===== config.mk =====
export PLATFORM = asap7
export DESIGN_NAME = mul_sign_wrap
export DESIGN_NICKNAME = d
export VERILOG_FILES = /design/src/rtl/mul_sign_wrap.sv
export SDC_FILE = /design/constraint.sdc
export NUM_CORES = 1
export LEC_CHECK = 0
export BUFFER_PORTS_ARGS = -buffer_cell BUFx4_ASAP7_75t_R
export CAP_MARGIN = 10
export CORE_MARGIN = 1.5
export CORE_UTILIZATION = 36
export CORNER = BC
export CTS_CLUSTER_SIZE = 28
export DETAILED_ROUTE_END_ITERATION = 8
export SLEW_MARGIN = 20
export SYNTH_ARGS = -nofsm -noshare
export SYNTH_HDL_FRONTEND = slang
export SYNTH_SLANG_ARGS = --single-unit

===== constraint.sdc =====
# times in ps, capacitances in fF
create_clock -name clk -period 270 [get_ports clk]
set_input_delay 13.5 -clock clk [delete_from_list [all_inputs] [get_ports clk]]
set_output_delay 13.5 -clock clk [all_outputs]
set_load 1 [all_outputs]

===== src/rtl/mul_sign_wrap.sv =====
// Sign-handling, handshaked wrapper around an external 32x32 unsigned multiplier.
// Stage 1 holds operand magnitudes for MUL_CYCLES cycles; stage 2 holds the sign-corrected product.
module mul_sign_wrap #(
    parameter int unsigned MUL_CYCLES = 1  // legal range 1..15
) (
    input  logic        clk,
    input  logic        rst_n,
    input  logic        in_valid,
    output logic        in_ready,
    input  logic [31:0] in_a,
    input  logic [31:0] in_b,
    input  logic [1:0]  in_op,
    output logic [31:0] mul_a,
    output logic [31:0] mul_b,
    input  logic [63:0] mul_y,
    output logic        out_valid,
    input  logic        out_ready,
    output logic [63:0] out_y
);

    localparam int unsigned DW = 32;
    localparam int unsigned PW = 64;
    localparam int unsigned CW = 4;
    localparam logic [CW-1:0] CNT_LOAD = CW'(MUL_CYCLES - 1);

    logic          s1_valid;
    logic          s2_valid;
    logic          neg;
    logic [CW-1:0] cnt;

    logic sign_a;
    logic sign_b;
    logic s1_done;
    logic xfer;
    logic accept;

    // Handshake decode; in_ready only sees out_ready once stage 1 has settled.
    always_comb begin
        sign_a   = 1'b0;
        sign_b   = 1'b0;
        s1_done  = 1'b0;
        xfer     = 1'b0;
        in_ready = 1'b0;
        accept   = 1'b0;

        sign_a   = ((in_op == 2'b01) || (in_op == 2'b10)) && in_a[DW-1];
        sign_b   = (in_op == 2'b01) && in_b[DW-1];
        s1_done  = s1_valid && (cnt == '0);
        xfer     = s1_done && (!s2_valid || out_ready);
        in_ready = !s1_valid || xfer;
        accept   = in_valid && in_ready;
    end

    // Stage 1: operand magnitudes and settle counter.
    always_ff @(posedge clk) begin
        if (!rst_n) begin
            s1_valid <= 1'b0;
            neg      <= 1'b0;
            cnt      <= '0;
            mul_a    <= '0;
            mul_b    <= '0;
        end else if (accept) begin
            s1_valid <= 1'b1;
            neg      <= sign_a ^ sign_b;
            cnt      <= CNT_LOAD;
            mul_a    <= sign_a ? (~in_a + DW'(1)) : in_a;
            mul_b    <= sign_b ? (~in_b + DW'(1)) : in_b;
        end else if (xfer) begin
            s1_valid <= 1'b0;
        end else if (s1_valid && (cnt != '0)) begin
            cnt <= cnt - CW'(1);
        end
    end

    // Stage 2: sign-restored product, held under backpressure.
    always_ff @(posedge clk) begin
        if (!rst_n) begin
            s2_valid <= 1'b0;
            out_y    <= '0;
        end else if (xfer) begin
            s2_valid <= 1'b1;
            out_y    <= neg ? (~mul_y + PW'(1)) : mul_y;
        end else if (out_ready) begin
            s2_valid <= 1'b0;
        end
    end

    assign out_valid = s2_valid;

endmodule


===== asap7_excerpts/config.mk =====
# Excerpt of asap7/config.mk
# The design's config.mk overrides what is set with ?=.
export DONT_USE_CELLS          = *x1p*_ASAP7* *xp*_ASAP7*
export DONT_USE_CELLS          += SDF* ICG*
export IO_PLACER_H             ?= M4
export IO_PLACER_V             ?= M5
export MIN_ROUTING_LAYER       ?= M2
export MIN_CLK_ROUTING_LAYER   ?= M4
export MAX_ROUTING_LAYER       ?= M7

===== asap7_excerpts/tech.lef =====
# Excerpt of asap7/lef/asap7_tech_1x_201209.lef
LAYER M1
  TYPE ROUTING ;
  DIRECTION VERTICAL ;
  PITCH 0.036 ;
  WIDTH 0.018 ;
END M1
LAYER M2
  TYPE ROUTING ;
  DIRECTION HORIZONTAL ;
  WIDTH 0.018 ;
  PITCH 0.045 0.036 ;
END M2
LAYER M3
  TYPE ROUTING ;
  DIRECTION VERTICAL ;
  PITCH 0.036 ;
  WIDTH 0.018 ;
END M3
LAYER M4
  TYPE ROUTING ;
  DIRECTION HORIZONTAL ;
  PITCH 0.048 ;
  WIDTH 0.024 ;
END M4
LAYER M5
  TYPE ROUTING ;
  DIRECTION VERTICAL ;
  PITCH 0.048 ;
  WIDTH 0.024 ;
END M5
LAYER M6
  TYPE ROUTING ;
  DIRECTION HORIZONTAL ;
  PITCH 0.064 ;
  WIDTH 0.032 ;
END M6
LAYER M7
  TYPE ROUTING ;
  DIRECTION VERTICAL ;
  PITCH 0.064 ;
  WIDTH 0.032 ;
  TYPE ROUTING ;
  DIRECTION VERTICAL ;
END M7
# Excerpt of asap7/lef/asap7sc7p5t_28_R_1x_220121a.lef
SITE asap7sc7p5t
  CLASS CORE ;
  SIZE 0.054 BY 0.270 ;
END asap7sc7p5t

===== asap7_excerpts/setRC.tcl =====
# Excerpt of asap7/setRC.tcl
# kohm/um and fF/um, for estimates until the routed wires are extracted.
set_layer_rc -layer M2 -resistance 4.62311E-02 -capacitance 1.84542E-01
set_layer_rc -layer M3 -resistance 3.63251E-02 -capacitance 1.53955E-01
set_layer_rc -layer M4 -resistance 2.03083E-02 -capacitance 1.89434E-01
set_layer_rc -layer M5 -resistance 1.93005E-02 -capacitance 1.71593E-01
set_layer_rc -layer M6 -resistance 1.18619E-02 -capacitance 1.76146E-01
set_layer_rc -layer M7 -resistance 1.25311E-02 -capacitance 1.47030E-01
set_wire_rc -signal -resistance 3.23151E-02 -capacitance 1.73323E-01
set_wire_rc -clock -resistance 5.13971E-02 -capacitance 1.44549E-01

===== asap7_excerpts/cells.lib =====
/* Parts of the Liberty data used for synthesis and timing (excerpt, values as in the source).
   Cells: for some kinds of gate, the type with the most instances after synthesis of run 1. It also
   covers part of the worst setup path after layout of run 1. Delay tables are given for some arcs
   of that path. Units and nominal conditions, the same in each file, are given once. Other cells,
   attributes and tables are omitted. */
/* asap7/lib/NLDM/asap7sc7p5t_INVBUF_RVT_FF_nldm_220122.lib.gz */
library (asap7sc7p5t_INVBUF_RVT_FF_nldm_211120) {
  delay_model : table_lookup;
  capacitive_load_unit (1,ff);
  leakage_power_unit : "1pW";
  time_unit : "1ps";
  voltage_unit : "1V";
  nom_temperature : 0;
  nom_voltage : 0.77;
  operating_conditions (PVT_0P77V_0C) {
    process : 1;
    temperature : 0;
    voltage : 0.77;
  }
  lu_table_template (delay_template_7x7_x1) {
    variable_1 : input_net_transition;
    variable_2 : total_output_net_capacitance;
  }
  cell (BUFx2_ASAP7_75t_R) {
    area : 0.0729;
    leakage_power () {
      value : 86.9786;
    }
    pin (Y) {
      direction : output;
      function : "A";
      max_capacitance : 92.16;
    }
    pin (A) {
      direction : input;
      capacitance : 0.577042;
    }
  }
  cell (BUFx4_ASAP7_75t_R) {
    area : 0.10206;
    pin (Y) {
      direction : output;
      function : "A";
      max_capacitance : 184.32;
      timing () {
        related_pin : "A";
        timing_sense : positive_unate;
        timing_type : combinational;
        cell_rise (delay_template_7x7_x1) {
          index_1 ("5, 10, 20, 40, 80, 160, 320");
          index_2 ("2.88, 5.76, 11.52, 23.04, 46.08, 92.16, 184.32");
          values ( \
            "17.9418, 20.6091, 25.1072, 33.219, 48.7811, 79.6383, 141.174", \
            "19.4929, 22.2241, 26.7628, 34.855, 50.4022, 81.2992, 142.764", \
            "22.6094, 25.2545, 29.7397, 37.8495, 53.421, 84.278, 145.832", \
            "27.7883, 30.476, 35.002, 43.107, 58.6292, 89.4103, 150.934", \
            "34.7753, 37.6131, 42.2646, 50.5174, 65.9695, 96.7845, 158.318", \
            "43.6238, 46.7362, 51.6279, 59.911, 75.4447, 106.239, 167.872", \
            "54.4614, 57.9455, 63.2893, 71.9323, 87.4687, 118.128, 179.494" \
          );
        }
      }
    }
    pin (A) {
      direction : input;
      capacitance : 0.581966;
    }
  }
  cell (INVx1_ASAP7_75t_R) {
    area : 0.04374;
    leakage_power () {
      value : 32.6162;
    }
    pin (Y) {
      direction : output;
      function : "!A";
      max_capacitance : 46.08;
    }
    pin (A) {
      direction : input;
      capacitance : 0.683716;
    }
  }
}
/* asap7/lib/NLDM/asap7sc7p5t_OA_RVT_FF_nldm_211120.lib.gz */
library (asap7sc7p5t_OA_RVT_FF_nldm_211120) {
  cell (OA21x2_ASAP7_75t_R) {
    area : 0.10206;
    leakage_power () {
      value : 118.393;
    }
    pin (Y) {
      direction : output;
      function : "(A1 * B) + (A2 * B)";
      max_capacitance : 92.16;
    }
    pin (A1) {
      direction : input;
      capacitance : 0.618357;
    }
    pin (A2) {
      direction : input;
      capacitance : 0.64849;
    }
    pin (B) {
      direction : input;
      capacitance : 0.636321;
    }
  }
}
/* asap7/lib/NLDM/asap7sc7p5t_SIMPLE_RVT_FF_nldm_211120.lib.gz */
library (asap7sc7p5t_SIMPLE_RVT_FF_nldm_250407) {
  lu_table_template (delay_template_7x7) {
    variable_1 : input_net_transition;
    variable_2 : total_output_net_capacitance;
  }
  cell (OR3x1_ASAP7_75t_R) {
    area : 0.08748;
    cell_leakage_power : 72.8067;
    leakage_power () {
      value : 72.8067;
    }
    pin (Y) {
      direction : output;
      function : "(A) + (B) + (C)";
      max_capacitance : 46.08;
    }
    pin (A) {
      direction : input;
      capacitance : 0.653695;
    }
    pin (B) {
      direction : input;
      capacitance : 0.613187;
    }
    pin (C) {
      direction : input;
      capacitance : 0.646268;
    }
  }
  cell (OR3x2_ASAP7_75t_R) {
    area : 0.10206;
    pin (Y) {
      direction : output;
      function : "(A) + (B) + (C)";
      max_capacitance : 92.16;
      timing () {
        related_pin : "B";
        timing_sense : positive_unate;
        timing_type : combinational;
        cell_fall (delay_template_7x7) {
          index_1 ("5, 10, 20, 40, 80, 160, 320");
          index_2 ("1.44, 2.88, 5.76, 11.52, 23.04, 46.08, 92.16");
          values ( \
            "23.9023, 26.8267, 31.5432, 39.4717, 53.6361, 80.7003, 134.334", \
            "24.965, 27.8852, 32.607, 40.5387, 54.7085, 81.7863, 135.418", \
            "27.2098, 30.1221, 34.8466, 42.7785, 56.9524, 84.0419, 137.67", \
            "31.377, 34.3458, 39.1263, 47.0778, 61.2802, 88.3873, 141.991", \
            "37.87, 40.9262, 45.8467, 53.9963, 68.4202, 95.6369, 149.232", \
            "48.1023, 51.3454, 56.4928, 64.7899, 79.3269, 106.657, 160.408", \
            "64.4479, 68.0027, 73.5497, 82.2485, 97.0238, 124.364, 178.1" \
          );
        }
      }
    }
    pin (A) {
      direction : input;
      capacitance : 0.654571;
    }
    pin (B) {
      direction : input;
      capacitance : 0.613134;
    }
    pin (C) {
      direction : input;
      capacitance : 0.643408;
    }
  }
}
/* asap7/lib/NLDM/asap7sc7p5t_SEQ_RVT_FF_nldm_220123.lib */
library (asap7sc7p5t_SEQ_RVT_FF_nldm_220123) {
  cell (DFFHQNx1_ASAP7_75t_R) {
    area : 0.2916;
    leakage_power () {
      value : 150.698;
    }
    pin (QN) {
      direction : output;
      function : "IQN";
      max_capacitance : 46.08;
    }
    pin (CLK) {
      direction : input;
      capacitance : 0.52201;
    }
    pin (D) {
      direction : input;
      capacitance : 0.62135;
    }
    ff (IQN,IQNN) {
      clocked_on : "CLK";
      next_state : "!D";
    }
  }
}

Word-level counts from Yosys, hierarchy flattened:

Index checks and enable logic that the tools add are counted.

* register bits after elaboration: 135
* output and inout port bits: 130

* multiplexer cells: 7
* reduce and logical (&&, ||, !) cells: 17
* $add $sub $neg: 4
* eq/ne operators: 2
* bitwise operators: 6

Operators by type and width (number)
* $add A32 B1 Y32 const B: 2
* $add A64 B1 Y64 const B: 1
* $mux W32: 2
* $mux W64: 1
* $not A32 Y32: 2
* $not A64 Y64: 1
* $logic_and A1 B1 Y1: 6
* $logic_not A4 Y1: 1
* $mux W1: 4
* $reduce_bool A2 Y1: 2
* $reduce_bool A4 Y1: 1
* $sub A4 B1 Y4 const B: 1
* $logic_or A1 B1 Y1: 3
* $eq A2 B1 Y1 const B: 1
* $eq A2 B2 Y1 const B: 1
* $logic_not A1 Y1: 2
* $not A1 Y1: 2
* $reduce_and A2 Y1: 1
* $reduce_or A2 Y1: 1
* $xor A1 B1 Y1: 1

Logic depth before layout (Yosys ltp):

Gate-level depths: netlist of run 1.

* word-level depth: 6
* depth in mapped cells: 9

Least setup slack after synthesis of run 1:

No wires, ideal clock.

* path kind: reg-to-reg
* start: reg cnt[0]
* end: reg out_y[38]
* setup slack: 48.8 ps
* required time: 257.7 ps
* arrival: 208.9 ps
* cell stages (with the launch flop): 8
* library setup time: 12.3 ps
* path buffers: 2
* period minus slack after synthesis: 221.2 ps
* cell sequence: DFFHQNx1 > NAND2x1 > OR3x1 > OR3x1 > BUFx2 > BUFx2 > NAND2x1 > OAI22x1

* longest elaborated chain between the ends: 3

RTL lines
* start: declaration: line 29 `logic [CW-1:0] cnt;`
* start signal: assignment: line 71 `cnt <= cnt - CW'(1);`
* $logic_not A4 Y1: line 48 `s1_done = s1_valid && (cnt == '0);`
* $logic_and A1 B1 Y1: line 48
* $logic_and A1 B1 Y1: line 49 `xfer = s1_done && (!s2_valid || out_ready);`
* end signal: assignment: line 82 `out_y <= neg ? (~mul_y + PW'(1)) : mul_y;`
* end: declaration: line 18 `output logic [63:0] out_y`

No other way between the ends.
A chain may end at the register's enable or synchronous reset.

Worst setup path after layout of run 1:

* start: reg cnt[0]
* end: out in_ready

* longest elaborated chain between the ends: 4

RTL lines
* $logic_not A4 Y1: line 48
* $logic_and A1 B1 Y1: line 48
* $logic_and A1 B1 Y1: line 49
* $logic_or A1 B1 Y1: line 50 `in_ready = !s1_valid || xfer;`
* end: declaration: line 9 `output logic in_ready,`

No other way between the ends.

Cells and area after synthesis of run 1, for the excerpt's cell types:

Instances and area
* INVx1: number 158, area 6.911 µm²
* DFFHQNx1: number 135, area 39.366 µm²
* OA21x2: number 119, area 12.145 µm²
* OR3x1: number 111, area 9.710 µm²
* BUFx2: number 65, area 4.738 µm²
* OR3x2: number 1, area 0.102 µm²
* other types (27): number 510, area 59.326 µm²
* all cells: number 1099, area 132.299 µm²

Slew, load and delay along the final worst setup path of run 1:

Loads are pin plus wire capacitance. Wire resistance can move a delay away from a plain table lookup.

* path kind: reg-to-output
* launch clock arrival: 62.4 ps

Arcs
* DFFHQNx1: arc CLK to QN, edges rise to rise, wire delay to the input 0.0 ps, slew at the input 11.4 ps, output load 5.37 fF, arc delay 52.1 ps
* NAND2x1: arc A to Y, edges rise to fall, wire delay to the input 0.4 ps, slew at the input 41.0 ps, output load 2.59 fF, arc delay 14.6 ps
* OR3x1: arc C to Y, edges fall to fall, wire delay to the input 0.2 ps, slew at the input 19.2 ps, output load 2.77 fF, arc delay 28.6 ps
* OR3x2: arc B to Y, edges fall to fall, wire delay to the input 0.1 ps, slew at the input 19.6 ps, output load 12.08 fF, arc delay 42.2 ps
* NAND2x1: arc B to Y, edges fall to rise, wire delay to the input 0.4 ps, slew at the input 39.1 ps, output load 2.16 fF, arc delay 19.5 ps
* BUFx4: arc A to Y, edges rise to rise, wire delay to the input 0.3 ps, slew at the input 23.3 ps, output load 1.52 fF, arc delay 22.2 ps

* arrival: 243.2 ps
* required time: 256.5 ps
* setup slack: 13.3 ps

==> results_dict.tcl, run 1 <==
set metrics [dict create \
    status "finished clean" \
    post_synth_most_frequent_cells "INVx1_ASAP7_75t_R, DFFHQNx1_ASAP7_75t_R, OA21x2_ASAP7_75t_R, OR3x1_ASAP7_75t_R, BUFx2_ASAP7_75t_R" \
    share_of_the_core_filled_with_cells_in_the_final_layout 0.509 \
    slew_viol_final 0 \
    num_rows 70 \
    internal_power_mw 1.96 \
    cts_buffers 17 \
    finalSetupViolCount 0 \
    reg2reg_start "cnt[0]" \
    synthesis.area_per_instance_um2 0.120 \
    share_comb_of_total_power 0.309 \
    postCtsResizedCells 0 \
    peakVddDrop_v 0.00615 \
    buffer_ports.inserted 263 \
    wl_m3_mm 1.94 \
    worst_reg2reg_endpoint "out_y[39]" \
    final_layout_size_suffix_gt1_frac 0.549 \
    fmax_ghz 3.90 \
    crit_path_end_kind "output port" \
    cts_tree "built" \
    syn_area_um2 132 \
    total_leakage_power_nw 123 \
    pwr_density_cell_nw_per_um2 14500 \
    h-tree-depth 4 \
    hold_viol 0 \
    p_total_mw 2.67 \
    slew_margin_rel 0.687 \
    yosys-top-cells-area "DFFHQNx1_ASAP7_75t_R, OA21x2_ASAP7_75t_R, OR3x1_ASAP7_75t_R, XNOR2x2_ASAP7_75t_R, OA211x2_ASAP7_75t_R" \
    timing.final.crit_period_ps 257 \
    ctsRootBufferMaster "BUFx4_ASAP7_75t_R" \
    worst_hold_startpoint "mul_y[44]" \
    hold_path_class "in -> reg" \
    data_arrival_at_the_endpoint_of_the_critical_path_ps 243 \
    worst-r2r-cell-count 8 \
    synth-seq-cells 135 \
    routed-via-count 12300 \
    clock_power_share 0.360 \
    top_level_ports 264 \
    ctsHoldBuffers 212 \
    post_synth_top_area_cell "DFFHQNx1_ASAP7_75t_R" \
    max_slew.worst_pin.slew_ps 100 \
    clk_pin_slew_worst_paths_ps 13 \
    layout.cells.non_filler 1715 \
    drt_pre_antenna_iters 4 \
    r2r_slack_ps 21 \
    post-cts-setup-buffer-count 0 \
    num_antenna_cells 0 \
    whs_path_depth 5 \
    dp.final_hpwl_mm 3.12 \
    grt_max_degree 54 \
    clock_latency_reported_for_the_late_side_of_the_worst_skew_pair_ps 63 \
    yosys_warnings 1 \
    crit_path_max_fanout 12 \
    place_congestion 0.577 \
    power.share.switching 0.265 \
    grt_pass1_vias 11000 \
    design.die.area_um2 492 \
    layout.nets 1696 \
    req_time_crit_path_ps 257 \
    rsz0062_at_grt "no" \
    chipHeight_um 22.2 \
    netSwitchingPower_uw 707 \
    placeableCoreArea_um2 361 \
    die_width_um 22.2 \
    start_kind "register" \
    power_frac_seq 0.332 \
    totalNegativeSetupSlack_ps 0 \
    ys_dominant_reg_cell "DFFHQNx1_ASAP7_75t_R" \
    synthCells 1099 \
    wl_per_cell_um 2.42 \
    netlist.area_leader.share 0.298 \
    worst_path_class_setup "reg -> out" \
    routed_vias_inst 7.19 \
    drt_iter0_drc 176 \
    synth_most_common_cell "INVx1_ASAP7_75t_R" \
    cts_num_sinks 135 \
    worst_clock_skew_ps 2.97 \
    postSynth.asyncResetShare 0 \
    clock_path_buffers 2 \
    distinct_cell_type_count_after_synthesis 33 \
    mappedNetlistNets 1233 \
    global_route.usage.total 0.0985 \
    synth_seq_area_share 0.298 \
    route.final.wire_length_mm 4.16 \
    finalCritPeriodShare 0.951 \
    m4_length_um 467 \
    grt.overflow.total 0 \
    floorplan.initialDensity 0.366 \
    cap_viol_max_count 0 \
    m2_length_mm 1.56 \
    hold_path_end "out_y[44]" \
    ant_nets 0 \
    grt_pass1_wl_mm 6.06 \
    drc_errors 0 \
    dpl.cell_count 1459 \
    synth_to_final_area_change_pct 38.9 \
]
## final cells by class
| type | count | area [um2] |
|---|---|---|
| flip-flops and latches | 135 | 39.4 |
| clock inverters | 4 | 0.598 |
| multi-input cells | 738 | 81.0 |
| fillers | 1875 | 177 |
| inverters | 158 | 6.91 |
| clock buffers | 28 | 5.92 |
| repair buffers | 512 | 45.9 |
| well taps | 140 | 4.08 |
## sequential cells by signal, indices dropped and copies added, names as in the netlist
name and count:
cnt 4, mul_a 32, mul_b 32, neg 1, out_valid 1, out_y 64, s1_valid 1
## cell usage in the layout, fill, tap and decap left out, types with 2 or more instances in the layout
cell type	n
AND2x2_ASAP7_75t_R	20
AND3x1_ASAP7_75t_R	27
AND4x1_ASAP7_75t_R	13
AND5x1_ASAP7_75t_R	2
AO21x1_ASAP7_75t_R	19
AO31x2_ASAP7_75t_R	3
AO32x1_ASAP7_75t_R	2
AOI21x1_ASAP7_75t_R	16
BUFx10_ASAP7_75t_R	16
BUFx12_ASAP7_75t_R	3
BUFx2_ASAP7_75t_R	225
BUFx24_ASAP7_75t_R	3
BUFx3_ASAP7_75t_R	15
BUFx4_ASAP7_75t_R	264
BUFx4f_ASAP7_75t_R	4
BUFx6f_ASAP7_75t_R	10
DFFHQNx1_ASAP7_75t_R	135
INVx1_ASAP7_75t_R	158
INVx5_ASAP7_75t_R	2
NAND2x1_ASAP7_75t_R	62
NOR2x1_ASAP7_75t_R	26
NOR3x1_ASAP7_75t_R	10
OA211x2_ASAP7_75t_R	61
OA21x2_ASAP7_75t_R	119
OA31x2_ASAP7_75t_R	4
OAI21x1_ASAP7_75t_R	25
OAI22x1_ASAP7_75t_R	15
OR2x2_ASAP7_75t_R	17
OR3x1_ASAP7_75t_R	110
OR3x2_ASAP7_75t_R	2
OR4x1_ASAP7_75t_R	61
OR5x1_ASAP7_75t_R	25
XNOR2x2_ASAP7_75t_R	58
XOR2x2_ASAP7_75t_R	36
## per-stage QoR
| step | hold WS (ps) | worst slack, ps | instance area, um2 |
|---|---|---|---|
| 6_report | 4.57 | 13.3 | 184 |
| 5_1_grt | 0.471 | 1.82 | 184 |
| 4_1_cts | 0.0740 | 9.56 | 183 |
| 3_5_place_dp | 35.3 | 30.0 | 161 |
| 3_3_place_gp | 34.8 | 31.7 | 161 |
| 2_1_floorplan | 15.2 | 48.8 | 132 |
## critical path, stage by stage, from the launching register on
cell and delay, ps:
DFFHQNx1_ASAP7_75t_R 52, NAND2x1_ASAP7_75t_R 15, OR3x1_ASAP7_75t_R 29, OR3x2_ASAP7_75t_R 42, NAND2x1_ASAP7_75t_R 20, BUFx4_ASAP7_75t_R 22
## metal layers
metal / up-vias / global-route usage / share of wire
M7: - / 0 / 0
M6: 0 / 0 / 0
M5: 2 / 0.0306 / 0.045
M4: 175 / 0.0441 / 0.11
M3: 838 / 0.193 / 0.47
M2: 6571 / 0.214 / 0.37
M1: 4744 / - / -
## how the worst max path moves through the flow
stage / from / to / depth (start not counted) / slack [ps]
after global placement: mul_y[2] / out_y[48] / 8 / 32
final: cnt[0] / in_ready / 5 / 13
after global routing: cnt[0] / in_ready / 5 / 2
after floorplan: cnt[0] / out_y[38] / 7 / 49
after CTS: cnt[0] / in_ready / 5 / 10
after detailed placement: in_b[2] / mul_b[31] / 7 / 30
## cells by family after synthesis
group / share of synthesized area
buf+inv: 0.0905
simple gates: 0.270
compound gates: 0.227
xor+xnor: 0.115
flops: 0.298
## power groups by stage
stage	clock network, mW	registers [mW]	logic (mW)
after floorplan	0	0.903	0.462
after global placement	0	0.906	0.744
after detailed placement	0	0.906	0.743
after CTS	0.971	0.884	0.820
after global routing	0.995	0.887	0.855
final	0.959	0.884	0.823
(Power assumes the default switching activity.)
==> run 2, diff against run 1 <==
CORE_ASPECT_RATIO = 0.75   (was not set)
clock period = 240 ps   (was 270 ps; I/O delays follow)
==> run 2 against run 1 <==
  * Core utilization is 0.54 points higher
  * Design area increased by 1.8%
  * Critical path type unchanged
  * Sequential power grew 13%
  * Clock power rose by 64%
  * First-iteration DRC count up 27%
  * Combinational power grew 13%
==> results_dict.tcl, run 2 (synthesized netlist as in run 1, its figures left out) <==
set metrics [dict create \
    status "finished clean" \
    grt_pass1_vias 11100 \
    slew_margin_rel 0.739 \
    start_kind "register" \
    top_level_ports 264 \
    layout.cells.non_filler 1689 \
    largest_registers "out_y (64), mul_a (32), mul_b (32)" \
    drt_iter0_drc 223 \
    cap_viol_max_count 0 \
    global_route.usage.total 0.0991 \
    max_slew.worst_pin.slew_ps 83.6 \
    placeableCoreArea_um2 364 \
    routed_vias_inst 7.34 \
    timing.critical_path.slowest_cell_delay_ps 43 \
    totalNegativeSetupSlack_ps 0 \
    clock_path_buffers 2 \
    die_width_um 25.1 \
    final_layout_size_suffix_gt1_frac 0.549 \
    pwr_density_cell_nw_per_um2 18700 \
    fmax_ghz 4.30 \
    netSwitchingPower_uw 848 \
    drt_pre_antenna_iters 4 \
    grt_busiest_layer "M2" \
    grt.overflow.total 0 \
    slew_viol_final 0 \
    req_time_crit_path_ps 228 \
    share_comb_of_total_power 0.266 \
    grt_pass1_wl_mm 6.19 \
    routed-via-count 12400 \
    dpl_cell_area_um2 163 \
    total_leakage_power_nw 130 \
    timing.final.crit_period_ps 232 \
    crit_path_end_kind "output port" \
    clk_pin_slew_worst_paths_ps 10 \
    cts_num_sinks 135 \
    crit_path_max_fanout 27 \
    largest-register "out_y" \
    num_antenna_cells 0 \
    clock_power_share 0.449 \
    dpl.cell_count 1462 \
    design.die.area_um2 493 \
    internal_power_mw 2.65 \
    num_rows 61 \
    dp.final_hpwl_mm 3.15 \
    finalCritPeriodShare 0.968 \
    layout.nets 1688 \
    hold_path_class "in -> reg" \
    ant_nets 0 \
    drc_errors 0 \
    floorplan.initialDensity 0.364 \
    finalSetupViolCount 0 \
    hold_viol 0 \
    buffer_ports.inserted 263 \
    synth_to_final_area_change_pct 41.4 \
    route.final.wire_length_mm 4.16 \
    chipHeight_um 19.6 \
    grt_max_degree 49 \
    peakVddDrop_v 0.0150 \
    cts_tree "built" \
    power_frac_seq 0.285 \
    ctsRootBufferMaster "BUFx8_ASAP7_75t_R" \
    power.share.switching 0.243 \
    use_m2 0.235 \
    worst_clock_skew_ps 5.92 \
    final_cell_area_um2 187 \
    place_congestion 0.593 \
    most-common-layout-cells "BUFx4_ASAP7_75t_R, BUFx2_ASAP7_75t_R, INVx1_ASAP7_75t_R, DFFHQNx1_ASAP7_75t_R, OA21x2_ASAP7_75t_R" \
    data_arrival_at_the_endpoint_of_the_critical_path_ps 220 \
    m3_track_demand_over_resource 0.170 \
    layout_commonest_cell "BUFx4_ASAP7_75t_R" \
    largest_register_ff_count 64 \
    hold_slack_ps 3.67 \
    wl_per_cell_um 2.47 \
    critical_path.slowest_cell "DFFHQNx2_ASAP7_75t_R" \
    cts_buffers 17 \
    grt_util_m4 0.0444 \
    h-tree-depth 4 \
    cp_cell_instances "NAND2x1 > OR3x1 > OR3x2 > BUFx12f > NAND2x2 > BUFx4" \
    clock_latency_reported_for_the_late_side_of_the_worst_skew_pair_ps 61 \
    worst_path_class_setup "reg -> out" \
]
-- run 2: changes by cell type in the layout (fill, tap and decap cells not counted), sizes merged --
cell     change
BUF          -6
CKINVDC      -1
INV          -1
-- run 2: cell type report --
type                            instances  area, um2
Fill cell                            1887        177
Multi-Input combinational cell        738       81.0
Timing Repair Buffer                  504       46.6
Sequential cell                       135       39.4
Clock buffer                           30       9.37
Inverter                              158       6.91
Tap cell                              122       3.56
Clock inverter                          2      0.146
-- run 2: path summary, 6_finish.rpt --
| kind | from | to | slack [ps] | depth (start not counted) |
|---|---|---|---|---|
| hold / removal | mul_y[4] | out_y[4] | 4 | 4 |
| hold reg to reg | out_y[49] | out_y[49] | 35 | 1 |
| setup reg to reg | cnt[1] | mul_b[29] | 9 | 8 |
| setup / recovery | cnt[0] | in_ready | 8 | 6 |
-- run 2: power by group through the flow --
stage	Clock (mW)	Combinational, mW	Sequential [mW]
CTS	1.58	0.928	0.998
global placement	0	0.848	1.02
global route	1.61	0.967	0.999
floorplan	0	0.520	1.02
detailed placement	0	0.848	1.02
finish	1.57	0.930	0.997
-- run 2: timing repair --
action	CTS	global route
endpoints found under the setup margin	1	2
pin swaps	1	1
cloned	0	0
hold endpoints to repair	120	0
setup buffers	4	4
resized for setup	5	1
hold buffers	187	0
-- run 2: stage by stage --
step	power, mW	util	setup slack (ps)
global placement	1.87	0.448	11.6
detailed placement	1.87	0.448	9.27
CTS	3.51	0.513	2.03
global route	3.58	0.514	-1.01
floorplan	1.54	-	18.8
finish	3.49	0.514	7.64
-- run 2: layer usage --
metal,up-vias,wire length (um)
M5,0,258
M2,6636,1720
M7,-,0
M6,0,0
M1,4729,-
M4,215,460
M3,815,1720
-- run 2: worst max-delay path: cells and delay by family, from the launching register on --
family                 cells  cell delay, ps
flip-flops                 1              43
buffers and inverters      2              37
AND/OR/NAND/NOR            4              77
==> run 3, diff against run 2 <==
--- a/config.mk
+++ b/config.mk
@@ -10,3 +10,3 @@
 export CORE_ASPECT_RATIO = 0.75
-export CORE_MARGIN = 1.5
+export CORE_MARGIN = 2
 export CORE_UTILIZATION = 36
--- a/constraint.sdc
+++ b/constraint.sdc
@@ -4,2 +4,2 @@
 set_output_delay 12 -clock clk [all_outputs]
-set_load 1 [all_outputs]
+set_load 0.5 [all_outputs]
==> run 3 against run 2 <==
  * Clock skew is 1.2 ps lower
  * First-iteration DRC count is 17% lower
  * Die area is 9.3% higher
  * Largest power group unchanged
  * Largest cell class unchanged
  * Non-clock buffer count is 15 lower
  * Clock power is 27% lower
  * Worst hold slack worse by 1.1 ps
  * Sequential power hardly changed
  * Final cell count is 1.2% lower
  * Sequential cell count stayed put
==> results_dict.tcl, run 3 (synthesized netlist as in run 1, its figures left out) <==
set metrics [dict create \
    status "finished clean" \
    data_arrival_at_the_endpoint_of_the_critical_path_ps 283 \
    cts_num_sinks 135 \
    reg2reg_start "out_valid" \
    dp.final_hpwl_mm 3.27 \
    final_layout_size_suffix_gt1_frac 0.541 \
    ant_nets 0 \
    chipHeight_um 20.6 \
    ctsRootBufferMaster "BUFx8_ASAP7_75t_R" \
    layout.nets 1673 \
    slew_viol_final 0 \
    layout_commonest_cell "BUFx4_ASAP7_75t_R" \
    drt_pre_antenna_iters 4 \
    share_of_the_core_filled_with_cells_in_the_final_layout 0.510 \
    crit_path_end_kind "register" \
    dpl_worst_slack_ps 10.5 \
    routed-via-count 12100 \
    crit_path_max_fanout 26 \
    hold_viol 0 \
    pwr_density_cell_nw_per_um2 16700 \
    finalSetupViolCount 0 \
    most-common-layout-cells "BUFx4_ASAP7_75t_R, BUFx2_ASAP7_75t_R, INVx1_ASAP7_75t_R, DFFHQNx1_ASAP7_75t_R, OA21x2_ASAP7_75t_R" \
    worst_reg2reg_endpoint "mul_a[29]" \
    grt_max_degree 66 \
    peakVddDrop_v 0.0108 \
    largest-register "out_y" \
    timing.final.crit_period_ps 232 \
    clock_latency_reported_for_the_late_side_of_the_worst_skew_pair_ps 61 \
    worst_path_class_setup "reg -> reg" \
    drt_iter0_drc 185 \
    placeableCoreArea_um2 357 \
    post-cts-setup-buffer-count 0 \
    fmax_ghz 4.30 \
    cap_viol_max_count 0 \
    rsz0062_at_grt "no" \
    num_antenna_cells 0 \
    worst-r2r-cell-count 8 \
    grt.overflow.total 0 \
    cts_tree "built" \
    total_leakage_power_nw 124 \
    r2r_slack_ps 8 \
    layout.cells.non_filler 1668 \
    cts_buffers 17 \
    clock_path_buffers 2 \
    grt_pass1_wl_mm 6.32 \
    worst_hold_startpoint "mul_y[59]" \
    design.die.area_um2 538 \
    largest_register_ff_count 64 \
    grt_pass1_vias 11100 \
    finalCritPeriodShare 0.969 \
    req_time_crit_path_ps 290 \
    finalWorstSetupSlack_ps 7.54 \
    num_rows 60 \
    floorplan.initialDensity 0.371 \
    clk_pin_slew_worst_paths_ps 10 \
    synth_to_final_area_change_pct 37.7 \
    worst_clock_skew_ps 4.75 \
    slew_margin_rel 0.627 \
    routed_vias_inst 7.27 \
    top_level_ports 264 \
    die_width_um 26.1 \
    dpl.cell_count 1456 \
    fillerInstances 1898 \
    h-tree-depth 4 \
    hold_path_end "out_y[59]" \
    totalNegativeSetupSlack_ps 0 \
    whs_path_depth 5 \
    global_route.usage.total 0.0933 \
    place_congestion 0.590 \
    max_slew.worst_pin.slew_ps 119 \
    buffer_ports.inserted 263 \
    largest_registers "out_y (64), mul_a (32), mul_b (32)" \
    wl_per_cell_um 2.57 \
    hold_slack_ps 2.61 \
    drc_errors 0 \
    start_kind "register" \
    hold_path_class "in -> reg" \
    route.final.wire_length_mm 4.28 \
]
## run 3: cell count changes in the layout (fill, tap and decap cells not counted), sizes merged
cell and delta:
BUF -19
## run 3: layout make-up
class	instances	area, um2	share of cell area
multi-input combinational	738	81.0	0.445
timing repair buffer	489	44.8	0.246
sequential	135	39.4	0.216
inverter	158	6.91	0.0379
clock buffer	26	6.46	0.0355
tap	120	3.50	0.0192
clock inverter	2	0.146	0.000800
## run 3: critical path, stage by stage, from the launching register on
cell and delay (ps):
DFFHQNx1_ASAP7_75t_R 43, OA211x2_ASAP7_75t_R 23, AND5x1_ASAP7_75t_R 44, NOR2x1_ASAP7_75t_R 23, BUFx6f_ASAP7_75t_R 25, OR3x1_ASAP7_75t_R 25, NAND2x1_ASAP7_75t_R 10, OR3x1_ASAP7_75t_R 13
BUFx2_ASAP7_75t_R 12
## run 3: timing repair
item / 4_1_cts / 5_1_grt
hold buffers: 184 / 0
hold endpoints to repair: 121 / 0
gates resized for setup: 0 / 0
## run 3: per-stage QoR
| stage | cell area, um2 | power (mW) |
|---|---|---|
| global route | 182 | 3.13 |
| finish | 182 | 3.04 |
| detailed placement | 162 | 1.85 |
| floorplan | 132 | 1.52 |
| global placement | 162 | 1.85 |
| CTS | 182 | 3.06 |
## run 3: power breakdown
part | leakage, nW | internal (mW) | switching (mW) | total, mW
Sequential | 21.8 | 0.964 | 0.0339 | 0.998
Clock | 6.40 | 0.750 | 0.392 | 1.14
Combinational | 96.2 | 0.539 | 0.365 | 0.903
Total | 124 | 2.25 | 0.790 | 3.04
## run 3: worst max-delay path by stage
stage               slack, ps         to      start
floorplan                  19  out_y[38]     cnt[0]
global placement           11  out_y[48]   mul_y[2]
detailed placement         10  mul_b[31]    in_b[2]
CTS                         8   in_ready     cnt[1]
global route                2  mul_a[29]  out_valid
finish                      8  mul_a[29]  out_valid
## run 3: routing by layer
| layer | wire, um | GRT usage | vias to the layer above | part of all wire |
|---|---|---|---|---|
| M6 | 0 | 0 | 0 | 0 |
| M2 | 1740 | 0.219 | 6421 | 0.41 |
| M5 | 283 | 0.0406 | 2 | 0.066 |
| M3 | 1800 | 0.161 | 787 | 0.42 |
| M1 | - | - | 4693 | - |
| M7 | 0 | 0 | - | 0 |
| M4 | 456 | 0.0407 | 220 | 0.11 |
